$ cat src/rtl/console_tx_pkg.sv
// Shared frame constants and serialiser state encoding for the console UART sink.
package console_tx_pkg;

  localparam int DATA_W = 8;

  typedef enum logic [2:0] {
    ST_IDLE   = 3'd0,
    ST_START  = 3'd1,
    ST_DATA   = 3'd2,
    ST_PARITY = 3'd3,
    ST_STOP   = 3'd4
  } tx_state_e;

endpackage

$ cat src/rtl/console_tx_byte_fifo.sv
// Byte FIFO with extra-MSB pointers; full/empty are registered from next-state pointers.
// Pushes into a full FIFO and pops from an empty one are ignored.
module byte_fifo
  import console_tx_pkg::*;
#(
  parameter int FIFO_DEPTH = 16
) (
  input  logic              clk,
  input  logic              rst_n,
  input  logic              push,
  input  logic [DATA_W-1:0] din,
  input  logic              pop,
  output logic [DATA_W-1:0] dout,
  output logic              full,
  output logic              empty
);

  localparam int AW = $clog2(FIFO_DEPTH);

  logic [DATA_W-1:0] mem_q [FIFO_DEPTH];
  logic [AW:0]       wr_ptr_q, wr_ptr_d;
  logic [AW:0]       rd_ptr_q, rd_ptr_d;
  logic              full_q, empty_q;
  logic              do_push, do_pop;

  assign do_push = push & ~full_q;
  assign do_pop  = pop & ~empty_q;

  always_comb begin
    wr_ptr_d = wr_ptr_q + {{AW{1'b0}}, do_push};
    rd_ptr_d = rd_ptr_q + {{AW{1'b0}}, do_pop};
  end

  always_ff @(posedge clk or negedge rst_n) begin
    if (!rst_n) begin
      wr_ptr_q <= '0;
      rd_ptr_q <= '0;
      full_q   <= 1'b0;
      empty_q  <= 1'b1;
    end else begin
      wr_ptr_q <= wr_ptr_d;
      rd_ptr_q <= rd_ptr_d;
      full_q   <= (wr_ptr_d ^ rd_ptr_d) == {1'b1, {AW{1'b0}}};
      empty_q  <= wr_ptr_d == rd_ptr_d;
    end
  end

  // Storage is deliberately not reset; only the pointers define validity.
  always_ff @(posedge clk) begin
    if (do_push) mem_q[wr_ptr_q[AW-1:0]] <= din;
  end

  assign dout  = mem_q[rd_ptr_q[AW-1:0]];
  assign full  = full_q;
  assign empty = empty_q;

endmodule

$ cat src/rtl/console_tx.sv
// Console output sink: buffers writeback byte strobes and serialises them as 8N1 UART frames.
// Define CONSOLE_TX_PARITY_EN to add an even parity bit between data bit 7 and the stop bit.
module console_tx
  import console_tx_pkg::*;
#(
  parameter int CLKS_PER_BIT = 16,
  parameter int FIFO_DEPTH   = 16
) (
  input  logic              clk,
  input  logic              rst_n,
  input  logic              wr_en,
  input  logic [DATA_W-1:0] wr_data,
  output logic              full,
  output logic              busy,
  output logic              tx,
  output logic [15:0]       dropped
);

  localparam int              BW       = $clog2(CLKS_PER_BIT);
  localparam logic [BW-1:0]   BAUD_MAX = BW'(CLKS_PER_BIT - 1);

  tx_state_e         state_q, state_d;
  logic [BW-1:0]     baud_q, baud_d;
  logic [2:0]        bit_q, bit_d;
  logic [DATA_W-1:0] shift_q, shift_d;
  logic              tx_q, tx_d;
  logic [15:0]       dropped_q, dropped_d;
  logic              fifo_empty;
  logic [DATA_W-1:0] fifo_dout;
  logic              push, pop, bit_end, stop_done;
`ifdef CONSOLE_TX_PARITY_EN
  logic              par_q, par_d;
`endif

  assign push      = wr_en & ~full;
  assign bit_end   = baud_q == BAUD_MAX;
  assign stop_done = (state_q == ST_STOP) & bit_end;
  // Popping on the STOP-completion edge keeps back-to-back frames gapless.
  assign pop       = ~fifo_empty & ((state_q == ST_IDLE) | stop_done);

  byte_fifo #(.FIFO_DEPTH(FIFO_DEPTH)) u_fifo (
    .clk   (clk),
    .rst_n (rst_n),
    .push  (push),
    .din   (wr_data),
    .pop   (pop),
    .dout  (fifo_dout),
    .full  (full),
    .empty (fifo_empty)
  );

  always_comb begin
    state_d = state_q;
    baud_d  = baud_q;
    bit_d   = bit_q;
    shift_d = shift_q;
`ifdef CONSOLE_TX_PARITY_EN
    par_d   = par_q;
`endif
    if (state_q != ST_IDLE) baud_d = bit_end ? '0 : baud_q + 1'b1;
    case (state_q)
      ST_IDLE: ;
      ST_START: if (bit_end) begin
        state_d = ST_DATA;
        bit_d   = 3'd0;
      end
      ST_DATA: if (bit_end) begin
        shift_d = shift_q >> 1;
        bit_d   = bit_q + 3'd1;
`ifdef CONSOLE_TX_PARITY_EN
        if (bit_q == 3'd7) state_d = ST_PARITY;
`else
        if (bit_q == 3'd7) state_d = ST_STOP;
`endif
      end
`ifdef CONSOLE_TX_PARITY_EN
      ST_PARITY: if (bit_end) state_d = ST_STOP;
`endif
      ST_STOP: if (bit_end) state_d = ST_IDLE;
      default: state_d = ST_IDLE;
    endcase
    if (pop) begin
      state_d = ST_START;
      baud_d  = '0;
      shift_d = fifo_dout;
`ifdef CONSOLE_TX_PARITY_EN
      par_d   = ^fifo_dout;
`endif
    end
  end

  // The line is driven from a flop so it never glitches between bits.
  always_comb begin
    tx_d = 1'b1;
    case (state_d)
      ST_START:  tx_d = 1'b0;
      ST_DATA:   tx_d = shift_d[0];
`ifdef CONSOLE_TX_PARITY_EN
      ST_PARITY: tx_d = par_d;
`endif
      default:   tx_d = 1'b1;
    endcase
  end

  always_comb begin
    dropped_d = dropped_q;
    if (wr_en && full && (dropped_q != 16'hFFFF)) dropped_d = dropped_q + 16'd1;
  end

  always_ff @(posedge clk or negedge rst_n) begin
    if (!rst_n) begin
      state_q   <= ST_IDLE;
      baud_q    <= '0;
      bit_q     <= '0;
      shift_q   <= '0;
      tx_q      <= 1'b1;
      dropped_q <= '0;
`ifdef CONSOLE_TX_PARITY_EN
      par_q     <= 1'b0;
`endif
    end else begin
      state_q   <= state_d;
      baud_q    <= baud_d;
      bit_q     <= bit_d;
      shift_q   <= shift_d;
      tx_q      <= tx_d;
      dropped_q <= dropped_d;
`ifdef CONSOLE_TX_PARITY_EN
      par_q     <= par_d;
`endif
    end
  end

  assign tx      = tx_q;
  assign busy    = ~fifo_empty | (state_q != ST_IDLE);
  assign dropped = dropped_q;

endmodule

$ cat config.mk
export PLATFORM = asap7
export DESIGN_NAME = console_tx
export DESIGN_NICKNAME = d
export VERILOG_FILES = /design/src/rtl/console_tx_pkg.sv /design/src/rtl/console_tx_byte_fifo.sv /design/src/rtl/console_tx.sv
export SDC_FILE = /design/constraint.sdc
export NUM_CORES = 1
export LEC_CHECK = 0
export BUFFER_PORTS_ARGS = -buffer_cell BUFx2_ASAP7_75t_R
export CELL_PAD_IN_SITES_DETAIL_PLACEMENT = 1
export CELL_PAD_IN_SITES_GLOBAL_PLACEMENT = 2
export CORE_MARGIN = 2
export CORE_UTILIZATION = 42
export CORNER = WC
export DETAILED_ROUTE_END_ITERATION = 10
export GPL_TIMING_DRIVEN = 0
export PLACE_DENSITY = 0.88
export SYNTH_ARGS = -nofsm -noshare
export SYNTH_HDL_FRONTEND = slang
export SYNTH_SLANG_ARGS = --single-unit
$ cat constraint.sdc
# times in ps, capacitances in fF
create_clock -name clk -period 534 [get_ports clk]
set_input_delay 53.4 -clock clk [delete_from_list [all_inputs] [get_ports clk]]
set_output_delay 53.4 -clock clk [all_outputs]
set_load 10 [all_outputs]
==> results of run 1 <==
## worst register-to-register path, delay by kind of cell, from the launching register on
family / cells / stage delay, ps
simple gates: 3 / 193
buf+inv: 2 / 136
flops: 1 / 128
compound gates: 1 / 34
## cells in the final DEF, fill, tap and decap left out, types with 6 or more instances in the layout
master       instances
DFFHQNx1           128
NAND2x1            123
BUFx2              106
AO21x1             104
INVx1              103
OA21x2              95
OA211x2             67
DFFASRHQNx1         47
TIEHIx1             47
NOR2x1              40
AND3x1              24
OR3x1               21
BUFx10              18
OR4x1               15
XNOR2x2             14
AND2x2              13
OAI21x1             12
AND4x1               8
OA33x2               7
OAI22x1              6
## logic make-up (layout without fill, tap and decap cells)
| group | after synthesis | after routing | synth area share |
|---|---|---|---|
| compound gates | 299 | 299 | 0.2520 |
| simple gates | 264 | 264 | 0.1957 |
| flops | 175 | 175 | 0.4470 |
| buf+inv | 165 | 248 | 0.07577 |
| xor+xnor | 22 | 22 | 0.02908 |
| other cells | 1 | 47 | 0.0003546 |
## report_power, final
group,total (uW),leakage (uW),switching (uW),internal (uW)
clock network,290,0.123,120,170
logic,461,0.944,202,257
registers,584,0.521,74.7,509
total,1330,1.59,396,937
## per-stage QoR
stage	cell area, sq um	utilization	hold slack (ps)	instances
3_3_place_gp	131.1	0.4589	85.82	1125
4_1_cts	138.1	0.4833	0.1737	1170
2_1_floorplan	125.4	-	10.56	972
5_1_grt	139.0	0.4865	3.089	1179
6_report	139.0	0.4865	7.625	1179
3_5_place_dp	131.1	0.4589	87.38	1125
## how the worst min path moves through the flow
stage	start	endpoint	slack [ps]
final	wr_data[6]	u_fifo.mem_q[4][6]	8
after global routing	wr_data[6]	u_fifo.mem_q[4][6]	3
after CTS	wr_data[3]	u_fifo.mem_q[4][3]	0.2
after floorplan	rst_n	tx	11
after detailed placement	dropped[15]	dropped[15]	87
after global placement	dropped[15]	dropped[15]	86
## routing by layer
layer	track usage	up-vias	share of wire
M2	0.1875	4968	0.41
M3	0.1578	352	0.49
M7	0	-	0
M1	-	3311	-
M5	0.02000	0	0.023
M6	0	0	0
M4	0.01679	55	0.071
## timing repair
| action | in CTS | in global routing |
|---|---|---|
| setup buffers | 0 | 0 |
| hold buffers | 13 | 8 |
| endpoints found under the hold margin | 65 | 33 |
## layout make-up
class | count | area [sq um] | area share
buffer | 62 | 4.841 | 0.03483
clock buffer | 24 | 5.278 | 0.03798
clock inverter | 8 | 0.7436 | 0.005350
inverter | 103 | 4.505 | 0.03242
multi-input combinational | 585 | 58.82 | 0.4232
sequential | 175 | 55.14 | 0.3968
tap | 124 | 3.616 | 0.02602
tie | 47 | 2.056 | 0.01479
timing repair buffer | 51 | 3.980 | 0.02864
## registers in the layout, indices dropped and copies added (netlist names)
name             flops
u_fifo.mem_q       128
dropped             16
shift_q              8
u_fifo.rd_ptr_q      5
u_fifo.wr_ptr_q      5
baud_q               4
bit_q                3
state_q              3
tx                   1
u_fifo.empty         1
u_fifo.full          1
==> flow_summary.toml, run 1 <==
[worst_setup_path]
r2r-end = "u_fifo.mem_q[14][6]"
arrival_ps = 617
end_kind = "flip-flop"
startpoint_type = "flip-flop"
path_cells = "INVx1 > AND4x1 > NAND2x1 > BUFx2 > NAND2x1 > OA21x2"
ff2ff_setup_slack_ps = 22
cp.depth = 6
required_ps = 640
crit_path_max_incr_delay_ps = 128
path_delay_family = "simple AND/OR/NAND/NOR gates"
crit_path_top_delay_cell = "DFFASRHQNx1"
rr_worst_depth = 6
crit_path_frequent_cell = "NAND2x1"
endpoint = "u_fifo.mem_q[14][6]"
crit_fanout = 10
reg2reg_from = "u_fifo.wr_ptr_q[1]"
crit_type = "reg2reg"
crit_buf_inv = 2
cp-startpoint = "u_fifo.wr_ptr_q[1]"

[global_route]
grt_max_degree = 48
overflow = 0
grt_usage = 0.07876
grt_pass1_wl_microns = 4400
grt_pass1_vias = 7862

[logic_synthesis]
yosys.area.top_type = "DFFHQNx1"
postSynthCellCount = 926
ys_top_cells_by_area = "DFFHQNx1 30%, DFFASRHQNx1 14%, NAND2x1 8.7%, OA21x2 7.9%, AO21x1 7.4%"
ys_ff_latch = 175
ys_warn_count = 1
synth_top_area_share = 0.3026
synthDistinctLibCells = 36
synth_area_sq_um = 123.3
yosysMostFrequentCell = "DFFHQNx1"
yosysSeqAreaShare = 0.4470
ys_top_cells_by_count = "128 x DFFHQNx1, 123 x NAND2x1, 104 x AO21x1"
synthArstFlopShare = 0.2686
yosys_most_used_dff = "DFFHQNx1"
synth.avg_cell_area_sq_um = 0.1332

[placed_design]
dpl.hpwl_microns = 2163
gp_congestion = 0.5909
io_buffers = 29
dp_slack_ps = 27.61

[clock_tree]
root_buffer = "BUFx4"
path_clk_slew_ps = 28
cts_num_sinks = 175
cts_buffer_depth = 2
post_cts_resized = 0
cts_buffers = 17
cts_htree_levels = 4
clk_latency_ps = 128
tritoncts = "done"

[layout]
fillers = 1900
nets = 1053
syn_to_final_growth_pct = 12.67
diodes = 0
drive_gt1_frac = 0.3384

[routing]
drc_errors = 0
drt_iter0_markers = 165
vias = 8686
vias_per_cell = 7.367
ant_nets = 0
m3_length_microns = 1456
wl_m2_microns = 1229
drtPass1Iterations = 5
wire_per_inst_microns = 2.517
wl_microns = 2967
wl_m4_microns = 211

[die]
initial_utilization = 0.4318
die_h_microns = 21.14
num_rows = 62
die_x_microns = 21.14
io_pins = 30
die-area_sq_um = 446.8
core_sq_um = 285.7

[min_path]
hp-class = "in2reg"
hold_depth = 3

[timing]
max_slew_margin = 0.5808
finalHoldViolCount = 0
period_minus_slack_ps = 511.6
finalSetupViolCount = 0
setup-tns-final_ps = 0
finalCritPeriodShare = 0.9581
rsz0062_at_grt = "false"
fmax_mhz = 1955
maxSlewViolCount = 0
setup_slack_ps = 22.40
finalClockSkew_ps = 8.659
tightest_slew_ps = 134.2

[flow_run]
maxCapViolations = 0

[pwr]
p_per_area_nw_per_um2 = 9605
leakage_uw = 1.587
ir_drop_v = 0.002955
total_power_uw = 1335

[status]
outcome = "finished, final reports clean"
(Power assumes the default switching activity.)
==> run 2: changes to the inputs <==
--- a/config.mk
+++ b/config.mk
@@ -13,7 +13,7 @@
 export CORNER = WC
 export DETAILED_ROUTE_END_ITERATION = 10
 export GPL_TIMING_DRIVEN = 0
-export PLACE_DENSITY = 0.88
+export PLACE_DENSITY_LB_ADDON = 0.1
 export SYNTH_ARGS = -nofsm -noshare
 export SYNTH_HDL_FRONTEND = slang
 export SYNTH_SLANG_ARGS = --single-unit
==> run 2 against run 1 <==
Against the previous run:
- clock power down 6%
- non-clock buffer count up 6
- largest cell class unchanged
- setup slack worse by 2.4 ps
- sequential power about the same
- count of clock-buffer cells in the layout down 1
- critical endpoint is now u_fifo.full
- first-iteration DRC count up 35%
- worst hold slack better by 2.8 ps
- die area unchanged
==> flow_summary.toml, run 2 (synthesis gave the netlist of run 1 again) <==
[status]
outcome = "finished, final reports clean"

[worst_setup_path]
end_kind = "flip-flop"
required_ps = 628
arrival_ps = 608
crit_fanout = 10
cp-startpoint = "u_fifo.wr_ptr_q[0]"
startpoint_type = "flip-flop"
reg2reg_from = "u_fifo.wr_ptr_q[0]"
crit_type = "reg2reg"

[die]
core_sq_um = 285.7
io_pins = 30
die-area_sq_um = 446.8
num_rows = 62
initial_utilization = 0.4318
die_x_microns = 21.14
die_h_microns = 21.14

[timing]
period_minus_slack_ps = 514.0
finalHoldViolCount = 0
tightest_slew_ps = 125.4
max_slew_margin = 0.6082
finalSetupViolCount = 0
maxSlewViolCount = 0
rsz0062_at_grt = "false"
setup-tns-final_ps = 0
finalClockSkew_ps = 9.189
finalCritPeriodShare = 0.9626
fmax_mhz = 1945

[routing]
wl_m4_microns = 209
ant_nets = 0
m3_length_microns = 1556
drt_iter0_markers = 223
wire_per_inst_microns = 2.591
drc_errors = 0
dr.max_layer_used = "M5"
wl_m2_microns = 1269
vias_per_cell = 7.302
wl_microns = 3070
drtPass1Iterations = 4
vias = 8653

[layout]
final_cell_mix = "128 x DFFHQNx1, 123 x NAND2x1, 113 x BUFx2, 104 x AO21x1, 103 x INVx1"
nets = 1059
syn_to_final_growth_pct = 12.73
largest_reg_flops = 128
fin_cells = 1185
drive_gt1_frac = 0.3421
diodes = 0
final_common_cell = "DFFHQNx1"

[placed_design]
dpl.hpwl_microns = 2195
placed_cells = 1127
gp_congestion = 0.5646
io_buffers = 29

[global_route]
overflow = 0
grt_pass1_wl_microns = 4559
grt_usage = 0.08255
grt_pass1_vias = 7891
grt_max_degree = 20

[clock_tree]
cts_htree_levels = 4
path_clk_slew_ps = 27
cts_buffers = 17
cts_num_sinks = 175
tritoncts = "done"
post_cts_resized = 0
root_buffer = "BUFx4"
cts_buffer_depth = 2
clk_latency_ps = 129

[pwr]
total_power_uw = 1317
leakage_uw = 1.584
ir_drop_v = 0.002974
p_per_area_nw_per_um2 = 9472

[flow_run]
maxCapViolations = 0

[min_path]
hp-class = "in2reg"
worstHoldStart = "wr_en"
[run 2: path summary, 6_finish.rpt]
| path | end | slack (ps) | cells past startpoint |
|---|---|---|---|
| worst max-delay path | u_fifo.full | 20 | 7 |
| worst min-delay path | u_fifo.wr_ptr_q[1] | 10 | 4 |
| worst max register to register | u_fifo.full | 20 | 7 |
| worst min register to register | bit_q[2] | 86 | 1 |
| max in group asynchronous | tx | 449 | 5 |
| min in group asynchronous | u_fifo.wr_ptr_q[0] | 24 | 5 |
[run 2: cell type report]
type | count | area [sq um]
Fill cell | 1934 | 146.6
Multi-Input combinational cell | 585 | 58.82
Sequential cell | 175 | 55.14
Buffer | 62 | 4.841
Clock buffer | 23 | 4.709
Timing Repair Buffer | 57 | 4.505
Inverter | 103 | 4.505
Tap cell | 124 | 3.616
Tie cell | 47 | 2.056
Clock inverter | 9 | 0.8602
[run 2: power breakdown]
group / internal (uW) / total (uW) / leakage [uW] / switching [uW]
Sequential: 509 / 583 / 0.521 / 73.7
Clock: 152 / 272 / 0.112 / 120
Combinational: 258 / 461 / 0.951 / 202
[run 2: worst max-delay path, stage by stage (launching register included)]
cell	delay, ps
DFFASRHQNx1	126
INVx1	67
AND4x1	64
BUFx6f	37
XNOR2x2	59
XNOR2x2	43
AND3x1	39
AND3x2	42
[run 2: what timing repair did]
item | in CTS | in global routing
endpoints found under the hold margin | 95 | 0
setup buffers | 0 | 0
hold buffers | 26 | 0
[run 2: through the flow]
step / instance area [sq um] / worst slack [ps] / utilization / hold WS [ps]
after floorplan: 125.4 / 56.27 / - / 10.56
after global placement: 131.1 / 27.02 / 0.4589 / 85.72
after detailed placement: 131.6 / 25.02 / 0.4606 / 69.82
after CTS: 139.0 / 18.40 / 0.4868 / 1.726
after global routing: 139.0 / 2.354 / 0.4868 / 3.184
final: 139.0 / 19.95 / 0.4868 / 10.45
[run 2: metal layers]
metal	track usage	up-vias
M2	0.1885	4989
M3	0.1726	301
M4	0.02407	39
M6	0	0
M7	0	-
M5	0.01363	0
M1	-	3324
==> run 3: changes to the inputs <==
--- a/config.mk
+++ b/config.mk
@@ -17,3 +17,4 @@
 export SYNTH_ARGS = -nofsm -noshare
 export SYNTH_HDL_FRONTEND = slang
 export SYNTH_SLANG_ARGS = --single-unit
+export TNS_END_PERCENT = 20
==> constraint.sdc (replaced) <==
# times in ps, capacitances in fF
create_clock -name clk -period 510 [get_ports clk]
set_input_delay 51 -clock clk [delete_from_list [all_inputs] [get_ports clk]]
set_output_delay 51 -clock clk [all_outputs]
set_load 10 [all_outputs]
==> run 3 against run 2 <==
Against the previous run:
- critical path depth unchanged
- fmax increased by 3.6%
- register-to-register slack got worse by 6 ps
- worst hold slack got worse by 1.6 ps
- clock power increased by 5%
- clock skew decreased by 0.12 ps
- cell area increased by 0.51%
- die area unchanged
- count of clock-buffer cells in the layout unchanged
- setup slack got worse by 6.2 ps
- wire length increased by 0.46%
- largest power group unchanged
==> flow_summary.toml, run 3 (synthesis gave the netlist of run 1 again) <==
[routing]
wire_per_inst_microns = 2.583
drt_iter0_markers = 208
vias = 8699
vias_per_cell = 7.286
drtPass1Iterations = 4
ant_nets = 0
wl_m4_microns = 216
wl_microns = 3084
wl_m2_microns = 1267
m3_length_microns = 1564
dr.max_layer_used = "M5"
drc_errors = 0

[timing]
rsz0062_at_grt = "false"
finalCritPeriodShare = 0.9729
max_slew_margin = 0.6228
finalSetupViolCount = 0
period_minus_slack_ps = 496.2
fmax_mhz = 2015
finalClockSkew_ps = 9.069
tightest_slew_ps = 120.7
finalHoldViolCount = 0
maxSlewViolCount = 0
setup-tns-final_ps = 0

[placed_design]
io_buffers = 29
gp_congestion = 0.5646
placed_cells = 1127
dpl.hpwl_microns = 2195

[worst_setup_path]
end_kind = "flip-flop"
arrival_ps = 596
cp-startpoint = "u_fifo.full"
reg2reg_from = "u_fifo.full"
crit_buf_inv = 1
crit_path_frequent_cell = "XOR2x2"
r2r-end = "u_fifo.full"
crit_type = "reg2reg"
path_delay_family = "XOR/XNOR gates"
cp.depth = 7
startpoint_type = "flip-flop"
crit_path_max_incr_delay_ps = 124
crit_path_top_delay_cell = "DFFASRHQNx1"
endpoint = "u_fifo.full"
required_ps = 610
crit_fanout = 8
rr_worst_depth = 7
ff2ff_setup_slack_ps = 14
path_cells = "NAND2x2 > OR5x1 > BUFx6f > XOR2x2 > XOR2x2 > XOR2x2 > AND3x2"

[layout]
fillers = 1940
fin_cells = 1194
final_common_cell = "DFFHQNx1"
syn_to_final_growth_pct = 13.31
final_util = 0.4893
diodes = 0
nets = 1068
final_cell_mix = "128 x DFFHQNx1, 123 x NAND2x1, 121 x BUFx2, 104 x AO21x1, 101 x INVx1"
largest_reg_flops = 128
drive_gt1_frac = 0.3505

[pwr]
p_per_area_nw_per_um2 = 9901
leakage_uw = 1.599
ir_drop_v = 0.003111

[die]
core_sq_um = 285.7
num_rows = 62
die_x_microns = 21.14
die_h_microns = 21.14
io_pins = 30
die-area_sq_um = 446.8
initial_utilization = 0.4318

[global_route]
grt_max_degree = 20
grt_pass1_vias = 7886
overflow = 0
grt_usage = 0.08255
grt_pass1_wl_microns = 4560

[clock_tree]
path_clk_slew_ps = 26
cts_buffers = 17
clk_latency_ps = 128
cts_num_sinks = 175
cts_buffer_depth = 2
root_buffer = "BUFx4"
cts_htree_levels = 4
tritoncts = "done"

[flow_run]
maxCapViolations = 0

[status]
outcome = "finished, final reports clean"

[min_path]
hp-class = "in2reg"
[run 3: cell types whose count changed in the layout (fill, tap and decap cells not counted)]
| cell | before | now |
|---|---|---|
| INVx1 | 103 | 101 |
| BUFx3 | 2 | 3 |
| AND4x1 | 8 | 7 |
| AND4x2 | 0 | 1 |
| INVx2 | 0 | 2 |
| BUFx2 | 113 | 121 |
[run 3: worst min path at each step]
stage / start / to / slack [ps] / depth (start not counted)
floorplan: rst_n / tx / 8 / 0
global placement: bit_q[2] / bit_q[2] / 86 / 1
detailed placement: rst_n / dropped[13] / 67 / 1
CTS: wr_data[1] / u_fifo.mem_q[5][1] / 0.6 / 4
global route: wr_data[1] / u_fifo.mem_q[5][1] / 2 / 4
finish: wr_data[1] / u_fifo.mem_q[5][1] / 9 / 4
[run 3: area by class of cell]
type,instances,area [sq um],area share
Multi-Input combinational cell,585,58.83,0.4209
Sequential cell,175,55.14,0.3945
Timing Repair Buffer,66,5.176,0.03703
Buffer,62,4.841,0.03463
Clock buffer,23,4.709,0.03369
Inverter,103,4.534,0.03244
Tap cell,124,3.616,0.02587
Tie cell,47,2.056,0.01471
Clock inverter,9,0.8602,0.006155
[run 3: where the power goes]
group | internal [uW] | switching [uW] | leakage [uW]
Sequential | 533 | 76.2 | 0.521
Clock | 159 | 126 | 0.112
Combinational | 273 | 215 | 0.966
[run 3: per-layer routing]
| metal | up-vias | GRT usage |
|---|---|---|
| M1 | 3342 | - |
| M2 | 4972 | 0.1888 |
| M3 | 348 | 0.1724 |
| M4 | 37 | 0.02407 |
| M5 | 0 | 0.01363 |
| M6 | 0 | 0 |
| M7 | - | 0 |
[run 3: metrics by stage]
step,hold WS (ps),total power (uW),setup WS [ps],cell area [sq um]
floorplan,8.158,1037,32.27,125.4
global placement,85.72,1094,3.022,131.1
detailed placement,67.42,1099,1.022,131.6
CTS,0.6213,1383,1.080,139.1
global route,1.606,1428,1.927,139.8
finish,8.814,1384,13.80,139.8
[run 3: timing repair]
action / CTS / global route
endpoints found under the setup margin: 6 / 4
pin swaps: 0 / 2
setup buffers: 0 / 8
hold buffers: 26 / 1
hold endpoints to repair: 95 / 1
resized for setup: 1 / 2
[run 3: worst min-delay path: cells and delay by family]
family,cells,cell delay (ps)
buffers and inverters,2,56
AO/OA/AOI/OAI,1,26
AND/OR/NAND/NOR,1,24
